<file path="config.mk">
export PLATFORM = ihp-sg13g2
export DESIGN_NAME = key_freq_ctrl
export DESIGN_NICKNAME = d
export VERILOG_FILES = /design/src/rtl/key_freq_ctrl.sv
export SDC_FILE = /design/constraint.sdc
export NUM_CORES = 1
export LEC_CHECK = 0
export BUFFER_PORTS_ARGS = -buffer_cell sg13g2_buf_2
export CORE_ASPECT_RATIO = 2
export CORE_MARGIN = 20
export CORE_UTILIZATION = 35
export CTS_CLUSTER_DIAMETER = 60
export DETAILED_ROUTE_END_ITERATION = 10
export GPL_TIMING_DRIVEN = 0
export SYNTH_ARGS = -nofsm -noshare
export SYNTH_HDL_FRONTEND = slang
export SYNTH_SLANG_ARGS = --single-unit
</file>
<file path="constraint.sdc">
create_clock -name clk -period 2.85 [get_ports clk]
set_input_delay 0.1425 -clock clk [delete_from_list [all_inputs] [get_ports clk]]
set_output_delay 0.1425 -clock clk [all_outputs]
set_load 0.02 [all_outputs]
</file>
<file path="src/rtl/key_freq_ctrl.sv">
// key_freq_ctrl: debounced key front-end for the flowing-water LED display.
// The start key yields a one-cycle `button` pulse per accepted press.
// The mode key advances the 2-bit `freq_set` period selector, wrapping 11 -> 00.
// Each key has its own two-flop synchronizer, debounce FSM and counter.
module key_freq_ctrl #(
    parameter int DEBOUNCE_CYCLES = 2_000_000
) (
    input  logic       clk,
    input  logic       rst_n,
    input  logic       key_start,
    input  logic       key_mode,
    output logic       button,
    output logic [1:0] freq_set
);

    localparam int CW = (DEBOUNCE_CYCLES > 1) ? $clog2(DEBOUNCE_CYCLES) : 1;
    localparam logic [CW-1:0] LAST = CW'(DEBOUNCE_CYCLES - 1);

    typedef enum logic [1:0] {
        IDLE,
        PRESS_DB,
        HELD,
        RELEASE_DB
    } db_state_t;

    // Channel index: bit 0 = start key, bit 1 = mode key.
    logic [1:0]    sync_a;
    logic [1:0]    sync_b;
    db_state_t     state [2];
    logic [CW-1:0] cnt   [2];
    logic [1:0]    press_evt;

    // Two-flop synchronizers for both raw keys.
    always_ff @(posedge clk or negedge rst_n) begin
        if (!rst_n) begin
            sync_a <= '0;
            sync_b <= '0;
        end else begin
            sync_a <= {key_mode, key_start};
            sync_b <= sync_a;
        end
    end

    // Press event: last stable-high sample of a press debounce.
    always_comb begin
        press_evt = '0;
        for (int unsigned i = 0; i < 2; i++) begin
            press_evt[i] = (state[i] == PRESS_DB) && sync_b[i] && (cnt[i] == LAST);
        end
    end

    // Debounce FSMs for both channels plus the registered outputs.
    always_ff @(posedge clk or negedge rst_n) begin
        if (!rst_n) begin
            for (int unsigned i = 0; i < 2; i++) begin
                state[i] <= IDLE;
                cnt[i]   <= '0;
            end
            button   <= 1'b0;
            freq_set <= 2'b11;
        end else begin
            for (int unsigned i = 0; i < 2; i++) begin
                case (state[i])
                    IDLE: begin
                        cnt[i] <= '0;
                        if (sync_b[i]) begin
                            state[i] <= PRESS_DB;
                        end
                    end
                    PRESS_DB: begin
                        if (!sync_b[i]) begin
                            state[i] <= IDLE;
                            cnt[i]   <= '0;
                        end else if (cnt[i] == LAST) begin
                            state[i] <= HELD;
                            cnt[i]   <= '0;
                        end else begin
                            cnt[i] <= cnt[i] + 1'b1;
                        end
                    end
                    HELD: begin
                        cnt[i] <= '0;
                        if (!sync_b[i]) begin
                            state[i] <= RELEASE_DB;
                        end
                    end
                    RELEASE_DB: begin
                        if (sync_b[i]) begin
                            state[i] <= HELD;
                            cnt[i]   <= '0;
                        end else if (cnt[i] == LAST) begin
                            state[i] <= IDLE;
                            cnt[i]   <= '0;
                        end else begin
                            cnt[i] <= cnt[i] + 1'b1;
                        end
                    end
                    default: begin
                        state[i] <= IDLE;
                        cnt[i]   <= '0;
                    end
                endcase
            end
            button   <= press_evt[0];
            freq_set <= freq_set + {1'b0, press_evt[1]};
        end
    end

endmodule

</file>
==> qor.yml, run 1 <==
status:
  status: "finished, final reports clean"
finish:
  insertedDiodeCount: 0
  nets: 272
  final_area_sq_um: 4820
  num-fill-cells: 754
  layout-drive-gt1-share_pct: 6.32
  area_growth_pct: 8.49
  final_cell_mix: "dfrbpq_1 (53), nor2_1 (48), xnor2_1 (23), xor2_1 (20), buf_1 (16)"
  seq_area_sq_um: 2600
  final_common_cell: "dfrbpq_1"
  multiInputGateArea_sq_um: 1760
power_and_ir_drop:
  power.leakage_nw: 483
  power-per-cell-area_nw_per_um2: 301
  vdd_drop_max_uv: 3240
synthesis:
  synth_cell_types: 21
  syn_area_sq_um: 4450
  synthCells: 238
  ys_seq_elements: 53
  ys_seq_area_share_pct: 58.4
  synth_nets: 242
  ys.flop_type: "dfrbpq_1"
  synth_area_per_cell_sq_um: 18.7
  yosysWarnings: 1
critical_path:
  path_class: "reg2reg"
  start_kind: "flip-flop"
  crit_required_ns: 2.89
  cp_max_fo: 7
  cp.arrival_ns: 1.67
  endpoint_kind: "flip-flop"
sta:
  holdWs_ns: 0.0536
  tightest_slew_ns: 0.376
  setup_viol: 0
  rsz0062_at_grt: "no"
  relSlewSlack_pct: 85.0
  fin_worst_skew_ns: 0.00334
  max_freq_mhz: 617
  slew_viol_final: 0
  setup-tns-final_ns: 0
  fin_crit_sh_pct: 56.9
  period_needed_ns: 1.62
  hold_viol: 0
  drv_fanout: 0
floorplanning:
  ioPinCount: 7
  die_h_microns: 199
  die_w_microns: 120
  dieArea_sq_um: 23900
  num_rows: 41
  core_area_sq_um: 12300
  tap-cell-count: 0
  initial_core_util_pct: 36.2
min_path:
  hold_path.class: "in2reg"
job:
  cap_viol_max_count: 0
place:
  numPortBuffers: 6
  hpwl_mm: 5.01
  gp_congestion: 0.474
  dpl_cell_area_sq_um: 4590
clock_network:
  ctsRootBufferMaster: "buf_8"
  clk_path_buf_depth: 2
  clock_latency_ns: 0.18
  cts_tree: "built"
  htreeDepth: 3
  cts_resized: 0
  numCtsBuffers: 9
  hold_buffers: 0
  cts_setup_buffers: 0
  cts.sinks: 53
  cts.clk_slew.worst_paths_ns: 0.03
grt:
  antenna_found_initial: 0
  grt_max_degree: 9
  grt_pass1_wl_mm: 11.2
  first_global_vias: 1762
  grt_overflow: 0
  grt_use_total_pct: 4.44
drt:
  antenna_left: 0
  drtIter0Drc: 76
  vias: 1705
  drc: 0
  wl_metal2_mm: 4.23
  wl_metal4_microns: 269
  vias_per_cell: 6.34
  wl_metal3_mm: 2.23
  first_pass_iters: 4
  wl_per_cell_microns: 25.0
  wirelength_mm: 6.73
## registers in the layout, indices dropped and copies added (netlist names)
name,flops
cnt,42
state,4
freq_set,2
sync_a,2
sync_b,2
button,1
## cell type report
type,instances,share of cell area [%]
Multi-Input combinational cell,170,36.5
Timing Repair Buffer,19,3.09
Clock buffer,9,4.40
Clock inverter,3,0.339
Sequential cell,53,53.8
Inverter,12,1.35
Buffer,3,0.451
## where the power goes
group	internal [mW]	switching, mW
combinational	0.00672	0.0190
clock	0.235	0.177
sequential	1.01	0.00357
total	1.25	0.199
## path summary, 6_finish.rpt
path,cells past startpoint,end,slack (ns),startpoint
max,5,cnt[31],1.23,cnt[21]
min,1,sync_a[0],0.05,key_start
max reg2reg,5,cnt[31],1.23,cnt[21]
min reg2reg,0,sync_b[0],0.19,sync_a[0]
max in group asynchronous,5,sync_b[1],1.88,rst_n
min in group asynchronous,2,cnt[8],0.27,rst_n
## cell families after synthesis
family	after synthesis	synth area share [%]
multiplexers	2	0.816
buffers and inverters	15	1.96
XOR/XNOR	43	14.0
AND/OR/NAND/NOR	122	24.2
AO/OA/AOI/OAI	3	0.612
flip-flops	53	58.4
## routing by layer
metal	part of all wire, %	track usage (%)	up-vias
Metal5	0	0	-
Metal4	4.0	0	0
Metal3	33	5.15	33
Metal2	63	13.7	777
Metal1	-	-	895
## synthesized netlist by cell type (2+ instances only)
cell / number / area, sq um
nor2_1: 48 / 348
nor3_2: 2 / 32.7
nor2b_1: 2 / 18.1
nor3_1: 9 / 81.6
and2_1: 5 / 45.4
buf_1: 3 / 21.8
nand3_1: 11 / 99.8
xor2_1: 20 / 290
and3_1: 2 / 25.4
and4_1: 4 / 58.1
nand2_1: 15 / 109
inv_1: 12 / 65.3
mux2_1: 2 / 36.3
dfrbpq_1: 53 / 2600
o21ai_1: 2 / 18.1
xnor2_1: 23 / 334
nor4_1: 6 / 65.3
nand2b_1: 4 / 36.3
nand4_1: 13 / 142
## critical path: stages, from the launching register on
cell and delay, ns:
dfrbpq_1 0.23, nand4_1 0.34, nor3_2 0.23, nand4_1 0.21, o21ai_1 0.37, nor2_1 0.11
## metrics by stage
| stage | worst slack, ns | instances | util, % | total power [mW] |
|---|---|---|---|---|
| 2_1_floorplan | 1.62 | 238 | - | 1.03 |
| 3_3_place_gp | 1.24 | 244 | 36.7 | 1.04 |
| 3_5_place_dp | 1.22 | 257 | 37.4 | 1.05 |
| 4_1_cts | 1.20 | 269 | 39.3 | 1.46 |
| 5_1_grt | 0.973 | 269 | 39.3 | 1.49 |
| 6_report | 1.23 | 269 | 39.3 | 1.45 |
(Power assumes the default switching activity.)
==> inputs of run 2 (changes only) <==
clock period = 1.5 ns   (was 2.85 ns; I/O delays follow)
==> run 2 against run 1 <==
Maximum frequency grew 24%. Cell count grew 3.3%. Final area grew 1.8%. Via count grew 2.8%. Sequential share of layout area shrank 0.97 points. Critical path type unchanged.
==> qor.yml, run 2 (synthesis gave the netlist of run 1 again) <==
status:
  status: "finished, final reports clean"
drt:
  drtIter0Drc: 71  # -6.6%
  wl_metal2_mm: 4.28  # +1.2%
  wirelength_mm: 6.78  # +0.76%
  vias_per_cell: 6.31  # -0.51%
  wl_metal4_microns: 248  # -7.8%
  antenna_left: 0  # unchanged
  wl_metal3_mm: 2.25  # +0.94%
  first_pass_iters: 4  # unchanged
  wl_per_cell_microns: 24.4  # -2.5%
  vias: 1753  # +2.8%
  drc: 0  # unchanged
sta:
  fin_worst_skew_ns: 0.00356  # +0.000220 ns
  max_freq_mhz: 765  # +24%
  relSlewSlack_pct: 89.2  # +4.2 points
  fin_crit_sh_pct: 87.2  # +30 points
  slew_viol_final: 0  # unchanged
  setup_viol: 0  # unchanged
  hold_viol: 0  # unchanged
  tightest_slew_ns: 0.271  # -0.105 ns
  setup-tns-final_ns: 0  # unchanged
  worst_slack_ns: 0.193  # -1.04 ns
  rsz0062_at_grt: "no"
  period_needed_ns: 1.31  # -0.314 ns
  drv_fanout: 0  # unchanged
finish:
  regMostFlops: "cnt"
  largestRegisters: "cnt x42, state x4"
  final_common_cell: "dfrbpq_1"
  nets: 281  # +3.3%
  finalCoreUtilization_pct: 40.0  # +0.72 points
  final_cell_mix: "dfrbpq_1 (53), nor2_1 (48), xnor2_1 (23), xor2_1 (20), buf_1 (20)"
  area_growth_pct: 10.5
  layout-drive-gt1-share_pct: 7.19  # +0.87 points
  largest_register_ffs: 42  # unchanged
  insertedDiodeCount: 0  # unchanged
clock_network:
  htreeDepth: 3  # unchanged
  clock_latency_ns: 0.18  # about the same
  cts.sinks: 53  # unchanged
  ctsRootBufferMaster: "buf_8"
  numCtsBuffers: 9  # unchanged
  clk_path_buf_depth: 2  # unchanged
  cts_tree: "built"
  cts.clk_slew.worst_paths_ns: 0.03  # about the same
grt:
  antenna_found_initial: 0  # unchanged
  use_metal3_pct: 5.17  # +0.015 points
  grtUsagemetal2_pct: 13.8  # +0.12 points
  first_global_vias: 1785  # +1.3%
  use_metal4_pct: 0  # unchanged
  grt_busiest_layer: "Metal2"
  grt_use_total_pct: 4.47  # +0.030 points
  grt_max_degree: 9  # unchanged
  grt_pass1_wl_mm: 11.4  # +1.0%
  grt_overflow: 0  # unchanged
critical_path:
  cp_max_fo: 8  # +1
  path_class: "reg2reg"
  cp.arrival_ns: 1.36  # -0.31 ns
  start_kind: "flip-flop"
  crit_required_ns: 1.56  # -1.33 ns
  endpoint_kind: "flip-flop"
place:
  gp_congestion: 0.474  # unchanged
  preCtsSetupSlack_ns: -0.131  # -1.35 ns
  hpwl_mm: 5.01  # unchanged
  numPortBuffers: 6  # unchanged
power_and_ir_drop:
  vdd_drop_max_uv: 6100  # +88%
  power.leakage_nw: 479  # -1.0%
  power-per-cell-area_nw_per_um2: 562  # +87%
floorplanning:
  initial_core_util_pct: 36.2  # unchanged
  core_area_sq_um: 12300  # unchanged
  dieArea_sq_um: 23900  # unchanged
  tap-cell-count: 0  # unchanged
  die_h_microns: 199  # unchanged
  num_rows: 41  # unchanged
  ioPinCount: 7  # unchanged
  die_w_microns: 120  # unchanged
job:
  cap_viol_max_count: 0  # unchanged
min_path:
  hold_path.class: "in2async"
run 2: cell types whose count changed in the layout (fill, tap and decap cells not counted), sizes merged:
cell,change
dlygate4sd3,+2
buf,+7
run 2: path summary, 6_finish.rpt:
kind,startpoint,end,slack (ns),cells after the start
worst max register to register,cnt[0],cnt[18],0.19,7
worst max-delay path,cnt[0],cnt[18],0.19,7
min in group clk,sync_a[0],sync_b[0],0.19,0
worst min register to register,sync_a[0],sync_b[0],0.19,0
max in group asynchronous,rst_n,sync_b[1],0.61,5
worst min-delay path,rst_n,cnt[8],0.19,2
run 2: layout make-up:
| cell class | instances | area, sq um |
|---|---|---|
| clock inverter | 3 | 16.3 |
| fill | 751 | 7360 |
| inverter | 12 | 65.3 |
| multi-input combinational | 170 | 1760 |
| clock buffer | 9 | 212 |
| sequential | 53 | 2600 |
| timing repair buffer | 28 | 238 |
| buffer | 3 | 21.8 |
run 2: repair_timing:
item	4_1_cts	5_1_grt
endpoints found under the hold margin	2	0
pin swaps	2	1
setup buffers	4	3
hold buffers	2	0
gates resized for setup	0	0
gates cloned	0	0
endpoints found under the setup margin	7	10
run 2: power by group:
group          switching (mW)  total, mW  internal (mW)
clock                   0.336      0.783          0.447
sequential            0.00679       1.93           1.92
combinational          0.0366     0.0528         0.0162
run 2: critical path: stages, from the launching register on:
cell and delay (ns):
dfrbpq_1 0.23, and4_1 0.21, nand4_1 0.15, buf_1 0.12, buf_1 0.15, nor3_1 0.16
xnor2_1 0.13, nor2_1 0.04
run 2: metrics by stage:
| step | instance area [sq um] | instances | total power, mW | hold WS [ns] |
|---|---|---|---|---|
| CTS | 4890 | 275 | 2.78 | 0.194 |
| detailed placement | 4590 | 257 | 1.99 | 0.169 |
| floorplan | 4450 | 238 | 1.96 | 0.107 |
| global route | 4910 | 278 | 2.84 | 0.198 |
| finish | 4910 | 278 | 2.76 | 0.186 |
| global placement | 4500 | 244 | 1.98 | 0.168 |
run 2: metal layers:
| layer | vias up | part of all wire (%) |
|---|---|---|
| Metal1 | 915 | - |
| Metal2 | 800 | 63 |
| Metal3 | 38 | 33 |
| Metal4 | 0 | 3.7 |
| Metal5 | - | 0 |
==> inputs of run 3 (changes only) <==
ABC_AREA = 1   (was not set)
==> run 3 against run 2 <==
The run now ends with setup timing unresolved. Combinational power rose by 8.5%. Critical path depth rose by 10. Count of clock-buffer cells in the layout rose by 4. Sequential cell count did not move. Wire length rose by 8.7%. Sequential power barely moved. Cell count rose by 28%. Clock power rose by 5.5%. Total power rose by 1.7%. Sequential share of layout area fell by 4.6 points. Final area rose by 9.9%. First-iteration DRC count rose by 31%. Largest power group unchanged.
==> qor.yml, run 3 <==
floorplanning:
  die_h_microns: 196  # -1.8%
  core_area_sq_um: 11800  # -4.2%
  initial_core_util_pct: 36.2  # -0.043 points
  die_w_microns: 118  # -1.5%
  ioPinCount: 7  # unchanged
  dieArea_sq_um: 23100  # -3.2%
  num_rows: 40  # -2.4%
  tap-cell-count: 0  # unchanged
clock_network:
  clock_latency_ns: 0.18  # about the same
  cts_tree: "built"
  ctsRootBufferMaster: "buf_8"
  cts.sinks: 53  # unchanged
  cts.clk_slew.worst_paths_ns: 0.03  # about the same
  clk_path_buf_depth: 2  # unchanged
  htreeDepth: 3  # unchanged
  numCtsBuffers: 9  # unchanged
synthesis:
  ys.flop_type: "dfrbpq_1"
  synthCells: 254  # +6.7%
  synth_area_per_cell_sq_um: 16.7  # -10%
  ys_seq_area_share_pct: 61.0  # +2.6 points
  synth_nets: 258  # +6.6%
  synth.most_common_cell: "dfrbpq_1"
  ys_top_cells_by_count: "dfrbpq_1 (53), nor2_1 (48), inv_1 (42)"
  yosysTopAreaCellShare_pct: 61.0  # +2.6 points
  yosysWarnings: 1  # unchanged
  syn_area_sq_um: 4250  # -4.3%
  ys_seq_elements: 53  # unchanged
  synth_cell_types: 19  # -9.5%
  synth_area_leaders: "dfrbpq_1 (61%), nor3_1 (8.5%), nor2_1 (8.2%)"
  synth_top_cell_by_area: "dfrbpq_1"
finish:
  final_common_cell: "buf_1"
  largestRegisters: "cnt x42, state x4"
  largest_register_ffs: 42  # unchanged
  regMostFlops: "cnt"
  insertedDiodeCount: 0  # unchanged
  num-fill-cells: 703  # -6.4%
  area_growth_pct: 27.0
  nets: 355  # +26%
  final_cell_mix: "buf_1 (75), dfrbpq_1 (48), nor2_1 (42), inv_1 (35), nor3_1 (29)"
  layout-drive-gt1-share_pct: 23.9  # +17 points
  final_area_sq_um: 5400  # +9.9%
drt:
  wl_metal4_microns: 164  # -34%
  wirelength_mm: 7.38  # +8.7%
  vias_per_cell: 5.55  # -12%
  wl_metal2_mm: 4.92  # +15%
  wl_per_cell_microns: 20.7  # -15%
  drc: 0  # unchanged
  antenna_left: 0  # unchanged
  vias: 1976  # +13%
  drtIter0Drc: 93  # +31%
  wl_metal3_mm: 2.29  # +1.9%
  first_pass_iters: 4  # unchanged
critical_path:
  r2r_slack_ns: -0.13  # -0.32 ns
  cp.depth: 17  # +10
  slowest_delay_ns: 0.19  # -0.04 ns
  r2r_start: "cnt[22]"
  cp_slowest_cell: "dfrbpq_2"
  cp.arrival_ns: 1.69  # +0.33 ns
  crit_required_ns: 1.56  # about the same
  path_delay_family: "simple AND/OR/NAND/NOR gates"
  worstRegToRegCells: 17  # +10
  cp_max_fo: 5  # -3
  path_buf_inv: 0  # -2
  start_kind: "flip-flop"
  crit_chain: "nand2_2, nor2b_2, nand2_2, nor2b_2, nand2_2, nor2b_2, nand2_2, nor2b_2, nand3_1, nor2b_2, nand2_2, nor2b_2, nand2_2, nor3_2, nand3_1, nand2_1, nor2_1"
  endpoint_kind: "flip-flop"
  r2r_end: "cnt[39]"
  path_class: "reg2reg"
place:
  numPortBuffers: 6  # unchanged
  dpl_cell_area_sq_um: 4390  # -4.4%
  gp_congestion: 0.465  # -1.8%
  hpwl_mm: 4.44  # -11%
  preCtsSetupSlack_ns: -0.391  # -0.260 ns
grt:
  grt_pass1_wl_mm: 12.2  # +7.0%
  grt_overflow: 0  # unchanged
  grt_use_total_pct: 4.79  # +0.32 points
  grt_max_degree: 9  # unchanged
  first_global_vias: 1999  # +12%
  antenna_found_initial: 0  # unchanged
sta:
  tightest_slew_ns: 0.249  # -0.0228 ns
  holdWs_ns: 0.199  # +0.0135 ns
  max_freq_mhz: 615  # -20%
  fin_crit_sh_pct: 108  # +21 points
  relSlewSlack_pct: 90.1  # +0.91 points
  hold_viol: 0  # unchanged
  fin_worst_skew_ns: 0.00365  # +0.0000938 ns
  period_needed_ns: 1.63  # +0.320 ns
  rsz0062_at_grt: "yes"
  slew_viol_final: 0  # unchanged
  setup_viol: 11  # +11
  setup-tns-final_ns: -0.939  # -0.939 ns
  drv_fanout: 0  # unchanged
  worst_slack_ns: -0.127  # -0.320 ns
power_and_ir_drop:
  vdd_drop_max_uv: 10300  # +68%
  power-per-cell-area_nw_per_um2: 520  # -7.5%
  power_mw: 2.81  # +1.7%
  power.leakage_nw: 422  # -12%
status:
  failed_checks: "setup timing"
  status: "complete, but fails checks"
min_path:
  hold_depth: 0
  min_to: "sync_b[0]"
  hold_path.class: "reg2reg"
  hold_start: "sync_a[0]"
job:
  cap_viol_max_count: 0  # unchanged
## run 3: changes by cell type in the layout (fill, tap and decap cells not counted), sizes merged, moves of 4 or more
cell / before / now
inv: 15 / 45
nand2b: 4 / 0
nand2: 15 / 29
nor2b: 2 / 8
xor2: 20 / 2
buf: 38 / 99
nand4: 13 / 6
nor3: 11 / 45
and4: 4 / 0
xnor2: 23 / 2
nand3: 11 / 6
## run 3: logic make-up (layout without fill, tap and decap cells)
group / Yosys count / after routing / synth area share, %
compound gates: 5 / 5 / 1.07
simple gates: 148 / 148 / 30.8
flops: 53 / 53 / 61.0
buf+inv: 44 / 146 / 5.72
xor+xnor: 4 / 4 / 1.37
## run 3: how the worst max path moves through the flow
stage             from  endpoint  slack [ns]
3_5_place_dp    cnt[1]   cnt[20]       -0.39
5_1_grt        cnt[22]   cnt[39]       -0.29
2_1_floorplan  cnt[21]   cnt[41]       -0.06
3_3_place_gp    cnt[1]   cnt[20]       -0.35
6_report       cnt[22]   cnt[39]       -0.13
4_1_cts         cnt[0]   cnt[20]       -0.17
## run 3: layout make-up
type | count | area [sq um] | area share, %
Buffer | 2 | 14.5 | 0.269
Inverter | 42 | 250 | 4.64
Multi-Input combinational cell | 157 | 1560 | 28.9
Clock inverter | 3 | 16.3 | 0.302
Sequential cell | 53 | 2610 | 48.3
Timing Repair Buffer | 86 | 713 | 13.2
Clock buffer | 13 | 241 | 4.47
## run 3: what timing repair did
| action | CTS | global route |
|---|---|---|
| gates resized for setup | 17 | 39 |
| pin swaps | 21 | 27 |
| hold buffers | 2 | 0 |
| cloned | 0 | 0 |
| endpoints found under the setup margin | 16 | 28 |
| endpoints found under the hold margin | 2 | 0 |
| setup buffers | 80 | 34 |
## run 3: power breakdown
group | total (mW) | internal, mW | switching (mW)
Combinational | 0.0573 | 0.0173 | 0.0400
Sequential | 1.92 | 1.92 | 0.00482
Clock | 0.826 | 0.478 | 0.348
## run 3: through the flow
step,utilization [%],std cells
floorplan,-,254
global placement,36.7,260
detailed placement,37.3,271
CTS,45.4,369
global route,45.9,356
finish,45.9,356
## run 3: per-layer routing
layer   share of wire, %  vias up  GRT usage [%]
Metal2                67      878           15.1
Metal1                 -     1062              -
Metal5                 0        -              0
Metal4               2.2        0          0.163
Metal3                31       36           5.21
## run 3: worst reg2reg max path, stage delays in order, from the launching register on
cell and delay, ns:
dfrbpq_2 0.19, nand2_2 0.06, nor2b_2 0.07, nand2_2 0.06, nor2b_2 0.06, nand2_2 0.06, nor2b_2 0.08, nand2_2 0.06
nor2b_2 0.07, nand3_1 0.12, nor2b_2 0.08, nand2_2 0.06, nor2b_2 0.07, nand2_2 0.08, nor3_2 0.16, nand3_1 0.13
nand2_1 0.06, nor2_1 0.03
